### src/rtl/alu_pkg.sv
// Shared definitions for the execute-stage ALU: opcodes, PSR flag bit
// positions, the control FSM states and the iterative datapath modes.
package alu_pkg;

  localparam logic [3:0] OP_ADD  = 4'd0;
  localparam logic [3:0] OP_ADDU = 4'd1;
  localparam logic [3:0] OP_ADDC = 4'd2;
  localparam logic [3:0] OP_SUB  = 4'd3;
  localparam logic [3:0] OP_CMP  = 4'd4;
  localparam logic [3:0] OP_AND  = 4'd5;
  localparam logic [3:0] OP_OR   = 4'd6;
  localparam logic [3:0] OP_XOR  = 4'd7;
  localparam logic [3:0] OP_MOV  = 4'd8;
  localparam logic [3:0] OP_LSH  = 4'd9;
  localparam logic [3:0] OP_ASHU = 4'd10;
  localparam logic [3:0] OP_MUL  = 4'd11;
  localparam logic [3:0] OP_LUI  = 4'd12;

  // PSR layout {C,Z,L,F,N}
  localparam int FLAG_C = 4;
  localparam int FLAG_Z = 3;
  localparam int FLAG_L = 2;
  localparam int FLAG_F = 1;
  localparam int FLAG_N = 0;

  typedef enum logic [1:0] {ST_IDLE, ST_EXEC, ST_SHIFT, ST_MUL} state_e;

  typedef enum logic [1:0] {IT_LSL, IT_LSR, IT_ASR, IT_MUL} it_mode_e;

endpackage

### src/rtl/alu_iterative_unit.sv
// Shared shift / multiply datapath. One step per clock while the iteration
// counter is non-zero.
//   load     : capture mode, operands and step count
//   mode     : IT_LSL/IT_LSR/IT_ASR shift a by one bit per step;
//              IT_MUL shift-add of a*b, one multiplier bit per step
//   amount   : number of steps
//   result   : accumulator (shifted value or low WIDTH product bits)
//   finished : counter is zero, result is final
module alu_iterative_unit
  import alu_pkg::*;
#(
  parameter int WIDTH = 16,
  parameter int CW    = 5
) (
  input  logic             clock,
  input  logic             reset,
  input  logic             load,
  input  it_mode_e         mode,
  input  logic [WIDTH-1:0] a,
  input  logic [WIDTH-1:0] b,
  input  logic [CW-1:0]    amount,
  output logic [WIDTH-1:0] result,
  output logic             finished
);

  logic [WIDTH-1:0] acc_q, mcand_q, mplier_q;
  logic [CW-1:0]    cnt_q;
  it_mode_e         mode_q;

  always_ff @(posedge clock) begin
    if (reset) begin
      acc_q    <= '0;
      mcand_q  <= '0;
      mplier_q <= '0;
      cnt_q    <= '0;
      mode_q   <= IT_LSL;
    end else if (load) begin
      mode_q <= mode;
      cnt_q  <= amount;
      if (mode == IT_MUL) begin
        acc_q    <= '0;
        mcand_q  <= a;
        mplier_q <= b;
      end else begin
        acc_q    <= a;
        mcand_q  <= '0;
        mplier_q <= '0;
      end
    end else if (cnt_q != '0) begin
      cnt_q <= cnt_q - CW'(1);
      case (mode_q)
        IT_LSL: acc_q <= {acc_q[WIDTH-2:0], 1'b0};
        IT_LSR: acc_q <= {1'b0, acc_q[WIDTH-1:1]};
        IT_ASR: acc_q <= {acc_q[WIDTH-1], acc_q[WIDTH-1:1]};
        default: begin
          // Product bits above WIDTH are never needed, so the multiplicand
          // is simply shifted left and allowed to fall off the top.
          if (mplier_q[0]) acc_q <= acc_q + mcand_q;
          mcand_q  <= {mcand_q[WIDTH-2:0], 1'b0};
          mplier_q <= {1'b0, mplier_q[WIDTH-1:1]};
        end
      endcase
    end
  end

  assign result   = acc_q;
  assign finished = (cnt_q == '0);

endmodule

### src/rtl/alu_flag_unit.sv
// Execute-stage ALU with PSR flag merge.
//   clock, reset       : rising-edge clock, synchronous active-high reset
//   start, op, a, b    : op request, captured when idle
//   psr_in             : current {C,Z,L,F,N}, captured with start
//   busy               : iterative op (shift/MUL) in progress
//   done               : one-cycle completion pulse
//   result, result_we  : register-file data / write strobe
//   flags_out, flags_we: next PSR value / PSR enable
module alu_flag_unit
  import alu_pkg::*;
#(
  parameter int WIDTH = 16
) (
  input  logic             clock,
  input  logic             reset,
  input  logic             start,
  input  logic [3:0]       op,
  input  logic [WIDTH-1:0] a,
  input  logic [WIDTH-1:0] b,
  input  logic [4:0]       psr_in,
  output logic             busy,
  output logic             done,
  output logic [WIDTH-1:0] result,
  output logic             result_we,
  output logic [4:0]       flags_out,
  output logic             flags_we
);

  localparam int MSB = WIDTH - 1;
  // Counter must hold both WIDTH (MUL) and 16 (shift by -16).
  localparam int CW  = ($clog2(WIDTH + 1) > 5) ? $clog2(WIDTH + 1) : 5;

  state_e           state_q, state_d;
  logic [3:0]       op_q;
  logic [WIDTH-1:0] a_q, b_q;
  logic [4:0]       psr_q;

  // ---------------- single-cycle ALU on latched operands ----------------
  logic [WIDTH:0]   sum, dif;
  logic             cin;
  logic [WIDTH-1:0] alu_res;
  logic [4:0]       alu_flg;
  logic             alu_rwe, alu_fwe;

  always_comb begin
    alu_res = a_q;
    alu_flg = psr_q;
    alu_rwe = 1'b1;
    alu_fwe = 1'b0;
    cin     = (op_q == OP_ADDC) ? psr_q[FLAG_C] : 1'b0;
    sum     = {1'b0, a_q} + {1'b0, b_q} + {{WIDTH{1'b0}}, cin};
    dif     = {1'b0, a_q} - {1'b0, b_q};
    case (op_q)
      OP_ADD, OP_ADDU, OP_ADDC: begin
        alu_res         = sum[MSB:0];
        alu_fwe         = 1'b1;
        alu_flg[FLAG_C] = sum[WIDTH];
        alu_flg[FLAG_F] = (a_q[MSB] == b_q[MSB]) && (sum[MSB] != a_q[MSB]);
      end
      OP_SUB: begin
        alu_res         = dif[MSB:0];
        alu_fwe         = 1'b1;
        alu_flg[FLAG_C] = dif[WIDTH];  // borrow out == (a <u b)
        alu_flg[FLAG_F] = (a_q[MSB] != b_q[MSB]) && (dif[MSB] != a_q[MSB]);
      end
      OP_CMP: begin
        alu_rwe         = 1'b0;
        alu_fwe         = 1'b1;
        alu_flg[FLAG_Z] = (a_q == b_q);
        alu_flg[FLAG_L] = (a_q < b_q);
        alu_flg[FLAG_N] = ($signed(a_q) < $signed(b_q));
      end
      OP_AND:  alu_res = a_q & b_q;
      OP_OR:   alu_res = a_q | b_q;
      OP_XOR:  alu_res = a_q ^ b_q;
      OP_MOV:  alu_res = b_q;
      OP_LUI:  alu_res = WIDTH'({b_q[7:0], a_q[7:0]});
      OP_LSH, OP_ASHU: alu_res = a_q;  // only reaches here with s == 0
      default: alu_rwe = 1'b0;         // NOP
    endcase
  end

  // ---------------- iterative datapath ----------------
  logic [4:0]       s_in, s_abs;
  logic             it_load, it_fin;
  it_mode_e         it_mode;
  logic [CW-1:0]    it_amt;
  logic [WIDTH-1:0] it_res;

  assign s_in  = b[4:0];
  assign s_abs = s_in[4] ? (5'd0 - s_in) : s_in;  // -16 maps to 5'd16

  alu_iterative_unit #(.WIDTH(WIDTH), .CW(CW)) u_iter (
    .clock   (clock),
    .reset   (reset),
    .load    (it_load),
    .mode    (it_mode),
    .a       (a),
    .b       (b),
    .amount  (it_amt),
    .result  (it_res),
    .finished(it_fin)
  );

  // ---------------- control FSM ----------------
  logic             fin_d, res_we_d, flg_we_d, busy_d;
  logic [WIDTH-1:0] res_d;
  logic [4:0]       flg_d;

  always_comb begin
    state_d  = state_q;
    it_load  = 1'b0;
    it_mode  = IT_LSL;
    it_amt   = '0;
    fin_d    = 1'b0;
    res_we_d = 1'b0;
    flg_we_d = 1'b0;
    res_d    = alu_res;
    flg_d    = alu_flg;
    case (state_q)
      ST_IDLE: if (start) begin
        if (op == OP_MUL) begin
          state_d = ST_MUL;
          it_load = 1'b1;
          it_mode = IT_MUL;
          it_amt  = CW'(WIDTH);
        end else if ((op == OP_LSH || op == OP_ASHU) && s_in != 5'd0) begin
          state_d = ST_SHIFT;
          it_load = 1'b1;
          it_mode = !s_in[4] ? IT_LSL : (op == OP_LSH) ? IT_LSR : IT_ASR;
          it_amt  = CW'(s_abs);
        end else begin
          state_d = ST_EXEC;
        end
      end
      ST_EXEC: begin
        state_d  = ST_IDLE;
        fin_d    = 1'b1;
        res_we_d = alu_rwe;
        flg_we_d = alu_fwe;
      end
      default: if (it_fin) begin  // ST_SHIFT, ST_MUL
        state_d  = ST_IDLE;
        fin_d    = 1'b1;
        res_we_d = 1'b1;
        res_d    = it_res;
      end
    endcase
    // busy trails the state by one edge so the accept cycle itself and the
    // done cycle both show busy low.
    busy_d = (state_q == ST_SHIFT || state_q == ST_MUL) &&
             (state_d == ST_SHIFT || state_d == ST_MUL);
  end

  always_ff @(posedge clock) begin
    if (reset) begin
      state_q   <= ST_IDLE;
      busy      <= 1'b0;
      done      <= 1'b0;
      result_we <= 1'b0;
      flags_we  <= 1'b0;
      result    <= '0;
      flags_out <= '0;
      op_q      <= '0;
      a_q       <= '0;
      b_q       <= '0;
      psr_q     <= '0;
    end else begin
      state_q   <= state_d;
      busy      <= busy_d;
      done      <= fin_d;
      result_we <= res_we_d;
      flags_we  <= flg_we_d;
      if (res_we_d) result <= res_d;
      if (fin_d) flags_out <= flg_d;
      if (state_q == ST_IDLE && start) begin
        op_q  <= op;
        a_q   <= a;
        b_q   <= b;
        psr_q <= psr_in;
      end
    end
  end

endmodule

### config.mk
export PLATFORM = ihp-sg13g2
export DESIGN_NAME = alu_flag_unit
export DESIGN_NICKNAME = d
export VERILOG_FILES = /design/src/rtl/alu_pkg.sv /design/src/rtl/alu_iterative_unit.sv /design/src/rtl/alu_flag_unit.sv
export SDC_FILE = /design/constraint.sdc
export NUM_CORES = 1
export LEC_CHECK = 0
export BUFFER_PORTS_ARGS = -buffer_cell sg13g2_buf_4
export CAP_MARGIN = 20
export CORE_MARGIN = 20
export CORE_UTILIZATION = 36
export CTS_BUF_LIST = sg13g2_buf_8 sg13g2_buf_16
export CTS_CLUSTER_DIAMETER = 150
export CTS_CLUSTER_SIZE = 4
export DETAILED_ROUTE_END_ITERATION = 6
export HOLD_SLACK_MARGIN = 0.05
export PLACE_DENSITY_LB_ADDON = 0.25
export SYNTH_ARGS = -nofsm -noshare
export SYNTH_HDL_FRONTEND = slang
export SYNTH_SLANG_ARGS = --single-unit
### constraint.sdc
create_clock -name clock -period 2.9 [get_ports clock]
set_clock_uncertainty 0.15 [all_clocks]
set_input_delay 0.29 -clock clock [delete_from_list [all_inputs] [get_ports clock]]
set_output_delay 0.29 -clock clock [all_outputs]
set_load 0.01 [all_outputs]
==> run_summary.xml, run 1 <==
<?xml version="1.0" encoding="UTF-8"?>
<metrics>
  <group name="run_status">
    <metric name="run_status" unit="">finished, violations left</metric>
    <metric name="failed_checks" unit="">fanout limit</metric>
  </group>
  <group name="power_and_ir_drop">
    <metric name="reg_power_share" unit="%">42.7</metric>
    <metric name="irDropWorstVdd" unit="mV">9.741</metric>
    <metric name="p_per_area" unit="nW/um^2">295.2</metric>
    <metric name="leakagePower" unit="uW">1.794</metric>
    <metric name="p_int" unit="uW">4687</metric>
    <metric name="clock_power_share" unit="%">37.0</metric>
    <metric name="comb_power_share" unit="%">20.4</metric>
    <metric name="switching_power" unit="uW">1643</metric>
    <metric name="power.share.switching" unit="%">25.94</metric>
  </group>
  <group name="worst_setup_path">
    <metric name="startpoint_type" unit="">register</metric>
    <metric name="cp_data_arrival_time" unit="ps">2630</metric>
    <metric name="critical_path_buf_inv_count" unit="">0</metric>
    <metric name="rrSetupSlack" unit="ps">380</metric>
    <metric name="crit_path_end_kind" unit="">register</metric>
    <metric name="cp_delay_by_family_top" unit="">compound AO/OA/AOI/OAI gates</metric>
    <metric name="depth_of_the_worst_register_to_register_path" unit="">11</metric>
    <metric name="critical_path.most_common_cell" unit="">sg13g2_o21ai_1</metric>
    <metric name="critical_path_required_time" unit="ps">3010</metric>
    <metric name="endpoint_of_the_most_critical_register_to_register_path" unit="">u_iter.result[14]</metric>
    <metric name="critPathSlowestCell" unit="">sg13g2_a221oi_1</metric>
    <metric name="worst_path_largest_cell_delay" unit="ps">360</metric>
    <metric name="crit_path_max_fanout" unit="">6</metric>
    <metric name="crit-reg2reg-launch" unit="">u_iter.result[0]</metric>
    <metric name="worstPathCellList" unit="">a22oi_1 -&gt; o21ai_1 -&gt; a221oi_1 -&gt; o21ai_1 -&gt; a22oi_1 -&gt; nor4_1 -&gt; o21ai_1 -&gt; nand4_1 -&gt; and3_2 -&gt; mux2_1 -&gt; a21o_1</metric>
    <metric name="worst-setup-path-type" unit="">register to register</metric>
  </group>
  <group name="floorplanning">
    <metric name="placement_rows" unit="">58</metric>
    <metric name="chipHeight" unit="um">262.2</metric>
    <metric name="tap_cells" unit="">0</metric>
    <metric name="floorplan.initialDensity" unit="%">36.55</metric>
    <metric name="pin_count" unit="">69</metric>
    <metric name="die_width" unit="um">262.2</metric>
    <metric name="fp.dieArea" unit="um^2">68730</metric>
    <metric name="floorplan.core_area" unit="um^2">48620</metric>
  </group>
  <group name="min_path">
    <metric name="worstHoldEndpoint" unit="">state_q[0]</metric>
    <metric name="worstHoldStart" unit="">b[4]</metric>
    <metric name="hp-class" unit="">input port to register</metric>
    <metric name="cells_on_worst_hold_path" unit="">4</metric>
  </group>
  <group name="clock_tree">
    <metric name="clockBufferDepth" unit="">3</metric>
    <metric name="clock_tree.root_cell" unit="">sg13g2_buf_8</metric>
    <metric name="post-cts-setup-buffer-count" unit="">0</metric>
    <metric name="cts_tree" unit="">built</metric>
    <metric name="htree_levels" unit="">5</metric>
    <metric name="cts_made_buffers" unit="">49</metric>
    <metric name="clkTransAtPathRegs" unit="ps">30</metric>
    <metric name="holdBufCountCts" unit="">42</metric>
    <metric name="clk_latency" unit="ps">380</metric>
    <metric name="post_cts.resized_instances" unit="">0</metric>
    <metric name="clkSinkCount" unit="">123</metric>
  </group>
  <group name="flow_run">
    <metric name="drv_cap" unit="">0</metric>
  </group>
  <group name="sta">
    <metric name="finalHoldViolCount" unit="">0</metric>
    <metric name="final_period_minus_worst_setup_slack" unit="ps">2520</metric>
    <metric name="rsz0062_at_grt" unit="">false</metric>
    <metric name="timing_worst_slew_pin_value" unit="ps">576.6</metric>
    <metric name="hold_worst_slack" unit="ps">141.8</metric>
    <metric name="fanout_violations" unit="">1</metric>
    <metric name="timing.final.crit_share" unit="%">86.91</metric>
    <metric name="timing.setup.tns" unit="ps">0</metric>
    <metric name="timing.slew.headroom" unit="%">77.00</metric>
    <metric name="total_count_of_max_transition_violations_in_the_final_report" unit="">0</metric>
    <metric name="maxClockFrequency" unit="MHz">396.7</metric>
    <metric name="setup_violations" unit="">0</metric>
  </group>
  <group name="place">
    <metric name="io_buffer_count" unit="">68</metric>
    <metric name="dp.final_hpwl" unit="mm">36.86</metric>
    <metric name="postPlaceCellArea" unit="um^2">19230</metric>
    <metric name="globalplace.congestion" unit="">0.5263</metric>
  </group>
  <group name="route">
    <metric name="number_of_remaining_drc_errors" unit="">0</metric>
    <metric name="wl_per_cell" unit="um">28.93</metric>
    <metric name="first_pass_iters" unit="">5</metric>
    <metric name="dr_total_vias" unit="">10420</metric>
    <metric name="detail_route.vias_per_cell" unit="">6.423</metric>
    <metric name="ant_nets" unit="">0</metric>
    <metric name="detailedRoute.firstIterationViolations" unit="">661</metric>
    <metric name="routed_wl" unit="mm">46.96</metric>
  </group>
  <group name="synthesis">
    <metric name="ys_types" unit="">38</metric>
    <metric name="post-synth-top-area-cell" unit="">sg13g2_dfrbpq_1</metric>
    <metric name="synth_area_leaders" unit="">sg13g2_dfrbpq_1 (34%), sg13g2_a21oi_1 (7.9%), sg13g2_nand2_1 (7.2%), sg13g2_o21ai_1 (6.1%), sg13g2_nor2_1 (5.6%)</metric>
    <metric name="most_common_flop_cell_mapped_by_yosys" unit="">sg13g2_dfrbpq_1</metric>
    <metric name="syn_area" unit="um^2">17770</metric>
    <metric name="synth_cells" unit="">1356</metric>
    <metric name="ys_ff_latch" unit="">123</metric>
    <metric name="synth_sequential_area_ratio" unit="%">33.92</metric>
    <metric name="post_synth.cell_area_avg" unit="um^2">13.10</metric>
    <metric name="yosysWarningCount" unit="">1</metric>
    <metric name="portion_of_synthesized_cell_area_occupied_by_the_leading_cell_type" unit="%">33.92</metric>
  </group>
  <group name="layout">
    <metric name="antenna_cells" unit="">0</metric>
    <metric name="layout-area-overhead-vs-synth" unit="%">20.72</metric>
    <metric name="finish.net_count" unit="">1664</metric>
    <metric name="most_common_library_cell_in_the_layout_ignoring_fill_and_taps" unit="">sg13g2_nand2_1</metric>
    <metric name="filler_cell_count" unit="">3085</metric>
    <metric name="fin_area" unit="um^2">21450</metric>
    <metric name="layout.cells.most_common_list" unit="">sg13g2_nand2_1 (176), sg13g2_a21oi_1 (155), sg13g2_nor2_1 (138)</metric>
    <metric name="fraction_of_final_layout_cells_with_drive_strength_greater_than_1" unit="%">7.763</metric>
  </group>
  <group name="global_route">
    <metric name="first_global_vias" unit="">10150</metric>
    <metric name="grtUsageTotal" unit="%">8.946</metric>
    <metric name="total_congestion_overflow" unit="">0</metric>
    <metric name="grt_max_degree" unit="">17</metric>
    <metric name="grt_pass1_wl" unit="mm">71.10</metric>
    <metric name="antenna_found_initial" unit="">0</metric>
  </group>
</metrics>
Yosys cell counts (31+ instances only):
master           instances
sg13g2_nor3_1           36
sg13g2_a221oi_1         43
sg13g2_buf_1           124
sg13g2_nor2_1          138
sg13g2_xnor2_1          36
sg13g2_nand2_1         176
sg13g2_mux2_1           41
sg13g2_inv_1            31
sg13g2_a21oi_1         155
sg13g2_nor2b_1          41
sg13g2_a22oi_1          80
sg13g2_dfrbpq_1        123
sg13g2_o21ai_1         119
kinds of logic after synthesis:
family,synth area share (%)
simple gates,24.77
compound gates,23.68
buf+inv,8.834
flops,33.92
xor+xnor,4.575
mux,4.187
other cells,0.04085
layer usage:
layer | routed length [um] | vias to the layer above | GRT usage (%)
Metal1 | - | 5203 | -
Metal2 | 23640 | 4814 | 22.39
Metal3 | 20390 | 399 | 14.00
Metal4 | 2827 | 8 | 0.3089
Metal5 | 96 | - | 0
flip-flops by register name, summed over array words and instances, names as in the netlist:
signal	count
a_q	16
b_q	16
result	16
u_iter.mcand_q	16
u_iter.mplier_q	16
u_iter.result	16
flags_out	5
psr_q	5
u_iter.cnt_q	5
op_q	4
state_q	2
u_iter.mode_q	2
busy	1
done	1
flags_we	1
result_we	1
final cells by class:
cell class	count	area [um^2]	share of cell area (%)
Clock inverter	5	27.22	0.1269
Sequential cell	123	6026	28.09
Clock buffer	49	1504	7.012
Tie cell	123	892.7	4.162
Multi-Input combinational cell	1046	10170	47.39
Inverter	34	194.1	0.9051
Timing Repair Buffer	243	2640	12.31
how the worst max path moves through the flow:
| stage | endpoint | cells past startpoint | slack, ps | startpoint |
|---|---|---|---|---|
| final | u_iter.result[14] | 11 | 380 | u_iter.result[0] |
| after global routing | u_iter.result[14] | 11 | 120 | u_iter.result[0] |
| after CTS | u_iter.result[14] | 11 | 390 | u_iter.result[1] |
| after detailed placement | u_iter.result[14] | 11 | 400 | u_iter.result[1] |
| after global placement | u_iter.result[14] | 11 | 510 | u_iter.result[0] |
| after floorplan | flags_out[0] | 14 | 810 | b_q[0] |
worst reg2reg max path: cells and delay by family (launching register included):
family             cells  stage delay [ps]
AOI/OAI and AO/OA      7             1450
and+or+nand+nor        3              430
DFF                    1              240
muxes                  1              130
per-stage QoR:
stage,setup WS (ps),power [uW],utilization [%],instances
final,379.5,6331,44.12,1623
after global routing,115.8,6585,44.12,1623
after CTS,388.4,6332,44.12,1623
after detailed placement,400.4,3950,39.56,1527
after global placement,508.6,3937,39.56,1527
after floorplan,806.8,3581,-,1478
power by group through the flow:
stage	clock network [uW]	registers, uW	logic, uW
6_report	2340	2700	1290
2_1_floorplan	0	2610	972
4_1_cts	2360	2700	1270
3_3_place_gp	0	2720	1220
5_1_grt	2440	2720	1420
3_5_place_dp	0	2720	1230
Power figures use the tool's default switching activity.
==> run 2, diff against run 1 <==
REMOVE_ABC_BUFFERS = 1   (was unset)
==> run_summary.xml, run 2 (synthesized netlist as in run 1, its figures left out) <==
<?xml version="1.0" encoding="UTF-8"?>
<metrics>
  <group name="worst_setup_path">
    <metric name="cp_data_arrival_time" unit="ps">2580</metric>
    <metric name="startpoint_type" unit="">register</metric>
    <metric name="worst-setup-path-type" unit="">register to register</metric>
    <metric name="critical_path_required_time" unit="ps">2980</metric>
    <metric name="crit_path_max_fanout" unit="">8</metric>
    <metric name="critPathSlowestCell" unit="">sg13g2_a221oi_1</metric>
    <metric name="worst_path_largest_cell_delay" unit="ps">380</metric>
    <metric name="worstPathCellList" unit="">nor2b_2 -&gt; a221oi_1 -&gt; or3_1 -&gt; a221oi_1 -&gt; o21ai_1 -&gt; o21ai_1 -&gt; nand3_1 -&gt; o21ai_1 -&gt; nand3_1 -&gt; a21o_1 -&gt; a221oi_1</metric>
    <metric name="crit_path_end_kind" unit="">register</metric>
  </group>
  <group name="global_route">
    <metric name="first_global_vias" unit="">10380</metric>
    <metric name="antenna_found_initial" unit="">0</metric>
    <metric name="grt_pass1_wl" unit="mm">70.74</metric>
    <metric name="total_congestion_overflow" unit="">0</metric>
    <metric name="grt_max_degree" unit="">17</metric>
    <metric name="grtUsageTotal" unit="%">8.862</metric>
  </group>
  <group name="clock_tree">
    <metric name="cts_tree" unit="">built</metric>
    <metric name="clockBufferDepth" unit="">3</metric>
    <metric name="clkSinkCount" unit="">123</metric>
    <metric name="cts_made_buffers" unit="">49</metric>
    <metric name="clock_tree.root_cell" unit="">sg13g2_buf_8</metric>
    <metric name="clkTransAtPathRegs" unit="ps">20</metric>
    <metric name="htree_levels" unit="">5</metric>
    <metric name="clk_latency" unit="ps">370</metric>
  </group>
  <group name="sta">
    <metric name="rsz0062_at_grt" unit="">false</metric>
    <metric name="final_period_minus_worst_setup_slack" unit="ps">2502</metric>
    <metric name="maxClockFrequency" unit="MHz">399.7</metric>
    <metric name="setup_violations" unit="">0</metric>
    <metric name="timing.slew.headroom" unit="%">76.82</metric>
    <metric name="hold_worst_slack" unit="ps">82.42</metric>
    <metric name="timing_worst_slew_pin_value" unit="ps">581.1</metric>
    <metric name="total_count_of_max_transition_violations_in_the_final_report" unit="">0</metric>
    <metric name="fanout_violations" unit="">1</metric>
    <metric name="finalHoldViolCount" unit="">0</metric>
    <metric name="timing.final.crit_share" unit="%">86.27</metric>
  </group>
  <group name="route">
    <metric name="detail_route.vias_per_cell" unit="">6.342</metric>
    <metric name="dr_total_vias" unit="">10280</metric>
    <metric name="detailedRoute.firstIterationViolations" unit="">556</metric>
    <metric name="ant_nets" unit="">0</metric>
    <metric name="routed_wl" unit="mm">46.42</metric>
    <metric name="wl_per_cell" unit="um">28.64</metric>
    <metric name="first_pass_iters" unit="">4</metric>
    <metric name="number_of_remaining_drc_errors" unit="">0</metric>
  </group>
  <group name="layout">
    <metric name="regArea" unit="um^2">6026</metric>
    <metric name="layout-area-overhead-vs-synth" unit="%">20.55</metric>
    <metric name="filler_cell_count" unit="">3087</metric>
    <metric name="multi_input_area" unit="um^2">10170</metric>
    <metric name="layout.cells.most_common_list" unit="">sg13g2_nand2_1 (176), sg13g2_a21oi_1 (155), sg13g2_nor2_1 (138)</metric>
    <metric name="fin_area" unit="um^2">21420</metric>
    <metric name="antenna_cells" unit="">0</metric>
    <metric name="finish.net_count" unit="">1662</metric>
    <metric name="fraction_of_final_layout_cells_with_drive_strength_greater_than_1" unit="%">7.835</metric>
    <metric name="most_common_library_cell_in_the_layout_ignoring_fill_and_taps" unit="">sg13g2_nand2_1</metric>
  </group>
  <group name="power_and_ir_drop">
    <metric name="p_per_area" unit="nW/um^2">294.8</metric>
    <metric name="leakagePower" unit="uW">1.800</metric>
    <metric name="irDropWorstVdd" unit="mV">9.149</metric>
  </group>
  <group name="floorplanning">
    <metric name="die_width" unit="um">262.2</metric>
    <metric name="chipHeight" unit="um">262.2</metric>
    <metric name="placement_rows" unit="">58</metric>
    <metric name="fp.dieArea" unit="um^2">68730</metric>
    <metric name="floorplan.core_area" unit="um^2">48620</metric>
    <metric name="tap_cells" unit="">0</metric>
    <metric name="pin_count" unit="">69</metric>
    <metric name="floorplan.initialDensity" unit="%">36.55</metric>
  </group>
  <group name="place">
    <metric name="dp.final_hpwl" unit="mm">36.95</metric>
    <metric name="postPlaceCellArea" unit="um^2">19230</metric>
    <metric name="globalplace.congestion" unit="">0.5243</metric>
    <metric name="io_buffer_count" unit="">68</metric>
  </group>
  <group name="flow_run">
    <metric name="drv_cap" unit="">0</metric>
  </group>
  <group name="run_status">
    <metric name="failed_checks" unit="">fanout limit</metric>
    <metric name="run_status" unit="">finished, violations left</metric>
  </group>
  <group name="min_path">
    <metric name="hp-class" unit="">input port to register</metric>
  </group>
</metrics>
-- run 2: routing by layer --
layer | track usage (%) | up-vias | routed length [um]
Metal1 | - | 5196 | -
Metal2 | 20.89 | 4735 | 22170
Metal3 | 14.63 | 343 | 21380
Metal4 | 0.6367 | 6 | 2829
Metal5 | 0 | - | 44
-- run 2: timing repair --
item | 4_1_cts | 5_1_grt
hold endpoints to repair | 87 | 0
setup buffers | 0 | 0
hold buffers | 40 | 0
resized for setup | 0 | 0
-- run 2: final cells by class --
class                   count  area share [%]
repair buffers            241           12.18
multi-input cells        1046           47.46
flip-flops and latches    123           28.13
clock inverters             5          0.1271
tie cells                 123           4.168
clock buffers              49           7.022
inverters                  34          0.9064
-- run 2: through the flow --
step	total power, uW	util (%)	std cells	setup TNS [ps]	setup slack [ps]
after floorplan	3473	-	1326	-28370	-1182
after global placement	3947	39.56	1527	0	569.6
after detailed placement	3960	39.56	1527	0	462.5
after CTS	6333	44.06	1621	0	446.0
after global routing	6593	44.06	1621	0	190.9
final	6315	44.06	1621	0	398.2
-- run 2: path summary, 6_finish.rpt --
check	startpoint	to	slack, ps	cells after the start
min	reset	u_iter.result[13]	80	4
max	a_q[0]	flags_out[0]	400	11
max reg2reg	a_q[0]	flags_out[0]	400	11
min reg2reg	flags_out[0]	flags_out[0]	150	2
-- run 2: critical path, delay by kind of cell (launching register included) --
kind	cells	cell delay (ps)
AOI/OAI and AO/OA	7	1350
and+or+nand+nor	4	610
DFF	1	250
-- run 2: power by group --
part / switching, uW / internal [uW]
Combinational: 791 / 512
Clock: 676 / 1640
Sequential: 155 / 2540
Total: 1620 / 4690
==> run 3, diff against run 2 <==
clock period = 2.05 ns   (was 2.9 ns; I/O delays follow)
==> run_summary.xml, run 3 (synthesized netlist as in run 1, its figures left out) <==
<?xml version="1.0" encoding="UTF-8"?>
<metrics>
  <group name="floorplanning">
    <metric name="die_width" unit="um">262.2</metric>
    <metric name="fp.dieArea" unit="um^2">68730</metric>
    <metric name="placement_rows" unit="">58</metric>
    <metric name="floorplan.initialDensity" unit="%">36.55</metric>
    <metric name="chipHeight" unit="um">262.2</metric>
    <metric name="pin_count" unit="">69</metric>
    <metric name="tap_cells" unit="">0</metric>
    <metric name="floorplan.core_area" unit="um^2">48620</metric>
  </group>
  <group name="layout">
    <metric name="finish.net_count" unit="">1852</metric>
    <metric name="layout.cells.most_common_list" unit="">sg13g2_buf_1 (267), sg13g2_nand2_1 (173), sg13g2_a21oi_1 (140)</metric>
    <metric name="layout-area-overhead-vs-synth" unit="%">31.14</metric>
    <metric name="filler_cell_count" unit="">2981</metric>
    <metric name="most_common_library_cell_in_the_layout_ignoring_fill_and_taps" unit="">sg13g2_buf_1</metric>
    <metric name="fraction_of_final_layout_cells_with_drive_strength_greater_than_1" unit="%">12.04</metric>
    <metric name="antenna_cells" unit="">0</metric>
  </group>
  <group name="place">
    <metric name="dp.final_hpwl" unit="mm">37.75</metric>
    <metric name="pre_cts_slack" unit="ps">-139.6</metric>
    <metric name="io_buffer_count" unit="">68</metric>
    <metric name="globalplace.congestion" unit="">0.5261</metric>
  </group>
  <group name="global_route">
    <metric name="first_global_vias" unit="">10890</metric>
    <metric name="grt_pass1_wl" unit="mm">73.49</metric>
    <metric name="total_congestion_overflow" unit="">0</metric>
    <metric name="antenna_found_initial" unit="">0</metric>
    <metric name="grtUsageTotal" unit="%">9.177</metric>
    <metric name="grt_max_degree" unit="">17</metric>
  </group>
  <group name="worst_setup_path">
    <metric name="critical_path_required_time" unit="ps">2150</metric>
    <metric name="startpoint_type" unit="">register</metric>
    <metric name="rrSetupSlack" unit="ps">-230</metric>
    <metric name="depth_of_the_worst_register_to_register_path" unit="">15</metric>
    <metric name="crit_path_max_fanout" unit="">6</metric>
    <metric name="critical_path_buf_inv_count" unit="">4</metric>
    <metric name="cp_data_arrival_time" unit="ps">2380</metric>
    <metric name="worstPathCellList" unit="">a22oi_1 -&gt; buf_2 -&gt; o21ai_1 -&gt; a221oi_1 -&gt; buf_2 -&gt; o21ai_1 -&gt; a22oi_1 -&gt; buf_1 -&gt; nor4_2 -&gt; o21ai_1 -&gt; buf_2 -&gt; nand4_1 -&gt; and3_2 -&gt; mux2_1 -&gt; a21o_1</metric>
    <metric name="worst_path_largest_cell_delay" unit="ps">190</metric>
    <metric name="cp_delay_by_family_top" unit="">compound AO/OA/AOI/OAI gates</metric>
    <metric name="critPathSlowestCell" unit="">sg13g2_dfrbpq_2</metric>
    <metric name="crit_path_end_kind" unit="">register</metric>
    <metric name="endpoint_of_the_most_critical_register_to_register_path" unit="">u_iter.result[14]</metric>
    <metric name="crit-reg2reg-launch" unit="">u_iter.result[0]</metric>
    <metric name="worst-setup-path-type" unit="">register to register</metric>
  </group>
  <group name="sta">
    <metric name="timing_worst_slew_pin_value" unit="ps">418.5</metric>
    <metric name="setup_violations" unit="">16</metric>
    <metric name="post-route-worst-setup-slack" unit="ps">-225.1</metric>
    <metric name="finalHoldViolCount" unit="">0</metric>
    <metric name="final_period_minus_worst_setup_slack" unit="ps">2275</metric>
    <metric name="rsz0062_at_grt" unit="">true</metric>
    <metric name="fanout_violations" unit="">1</metric>
    <metric name="total_count_of_max_transition_violations_in_the_final_report" unit="">0</metric>
    <metric name="timing.final.crit_share" unit="%">111.0</metric>
    <metric name="hold_worst_slack" unit="ps">112.4</metric>
    <metric name="timing.slew.headroom" unit="%">83.31</metric>
    <metric name="maxClockFrequency" unit="MHz">439.5</metric>
  </group>
  <group name="flow_run">
    <metric name="drv_cap" unit="">0</metric>
  </group>
  <group name="route">
    <metric name="routed_wl" unit="mm">49.08</metric>
    <metric name="wirelength_metal2" unit="mm">24.28</metric>
    <metric name="wl_per_cell" unit="um">27.10</metric>
    <metric name="dr_total_vias" unit="">11120</metric>
    <metric name="detailedRoute.firstIterationViolations" unit="">641</metric>
    <metric name="detail_route.vias_per_cell" unit="">6.140</metric>
    <metric name="number_of_remaining_drc_errors" unit="">0</metric>
    <metric name="first_pass_iters" unit="">4</metric>
    <metric name="routed-wl-metal3" unit="mm">21.92</metric>
    <metric name="metal4_length" unit="mm">2.855</metric>
    <metric name="ant_nets" unit="">0</metric>
  </group>
  <group name="run_status">
    <metric name="run_status" unit="">finished, violations left</metric>
    <metric name="failed_checks" unit="">fanout limit, setup timing</metric>
  </group>
  <group name="clock_tree">
    <metric name="clkSinkCount" unit="">123</metric>
    <metric name="clock_tree.root_cell" unit="">sg13g2_buf_8</metric>
    <metric name="clkTransAtPathRegs" unit="ps">30</metric>
    <metric name="clockBufferDepth" unit="">3</metric>
    <metric name="clk_latency" unit="ps">380</metric>
    <metric name="cts_tree" unit="">built</metric>
    <metric name="cts_made_buffers" unit="">49</metric>
    <metric name="htree_levels" unit="">5</metric>
  </group>
  <group name="min_path">
    <metric name="worstHoldStart" unit="">start</metric>
    <metric name="cells_on_worst_hold_path" unit="">6</metric>
    <metric name="hp-class" unit="">input port to register</metric>
    <metric name="worstHoldEndpoint" unit="">a_q[5]</metric>
  </group>
  <group name="power_and_ir_drop">
    <metric name="leakagePower" unit="uW">1.709</metric>
    <metric name="irDropWorstVdd" unit="mV">6.354</metric>
    <metric name="p_per_area" unit="nW/um^2">397.4</metric>
  </group>
</metrics>
-- run 3: cell types whose count changed in the layout (fill, tap and decap cells not counted), moves of 8 or more --
cell / change
sg13g2_dlygate4sd3_1: +8
sg13g2_a21oi_1: -15
sg13g2_a21oi_2: +15
sg13g2_dfrbpq_2: +8
sg13g2_buf_2: +36
sg13g2_dfrbpq_1: -8
sg13g2_buf_1: +136
-- run 3: report_power, final --
group	internal [uW]	switching [uW]
Sequential	3600	173
Combinational	909	1250
Clock	2320	1010
Total	6820	2430
-- run 3: area by class of cell --
type | instances | area [um^2] | area share (%)
inverters | 34 | 194.1 | 0.8331
multi-input cells | 1046 | 10400 | 44.63
flip-flops and latches | 123 | 6040 | 25.92
tie cells | 123 | 892.7 | 3.831
clock buffers | 49 | 1504 | 6.455
clock inverters | 5 | 27.22 | 0.1168
repair buffers | 431 | 4244 | 18.21
-- run 3: worst min-delay path: stages --
cell and delay (ps):
sg13g2_buf_4 60, sg13g2_inv_1 40, sg13g2_nor3_2 50, sg13g2_buf_1 130, sg13g2_nand2_1 60, sg13g2_a21oi_1 50
-- run 3: what timing repair did --
action                                  in CTS  in global routing
hold buffers                                48                  0
endpoints found under the setup margin      10                 42
pin swaps                                   21                 62
endpoints found under the hold margin       99                  0
gates cloned                                 0                  0
setup buffers                               29                 49
gates resized for setup                     14                 58
-- run 3: per-layer routing --
metal / up-vias / global-route usage, % / share of wire, %
Metal5: - / 0 / 0.041
Metal4: 4 / 0.2900 / 5.8
Metal3: 439 / 15.05 / 45
Metal2: 5089 / 22.13 / 49
Metal1: 5587 / - / -
-- run 3: how the worst max path moves through the flow --
stage	slack (ps)	start	depth (start not counted)	to
global route	-350	u_iter.result[0]	23	u_iter.result[2]
detailed placement	-140	a_q[7]	15	flags_out[1]
floorplan	-1950	state_q[1]	9	u_iter.result[13]
CTS	-60	b_q[0]	14	flags_out[0]
global placement	-80	a_q[7]	15	flags_out[1]
finish	-230	u_iter.result[0]	15	u_iter.result[14]
-- run 3: per-stage QoR --
stage	utilization [%]	power [uW]	area (um^2)	setup TNS (ps)	cells
5_1_grt	47.93	9649	23300	-4815	1811
4_1_cts	46.79	9173	22750	-161.6	1770
3_5_place_dp	41.39	5750	20120	-486.8	1639
3_3_place_gp	41.39	5733	20120	-138.0	1639
2_1_floorplan	-	4913	17280	-72510	1326
6_report	47.93	9259	23300	-1886	1811
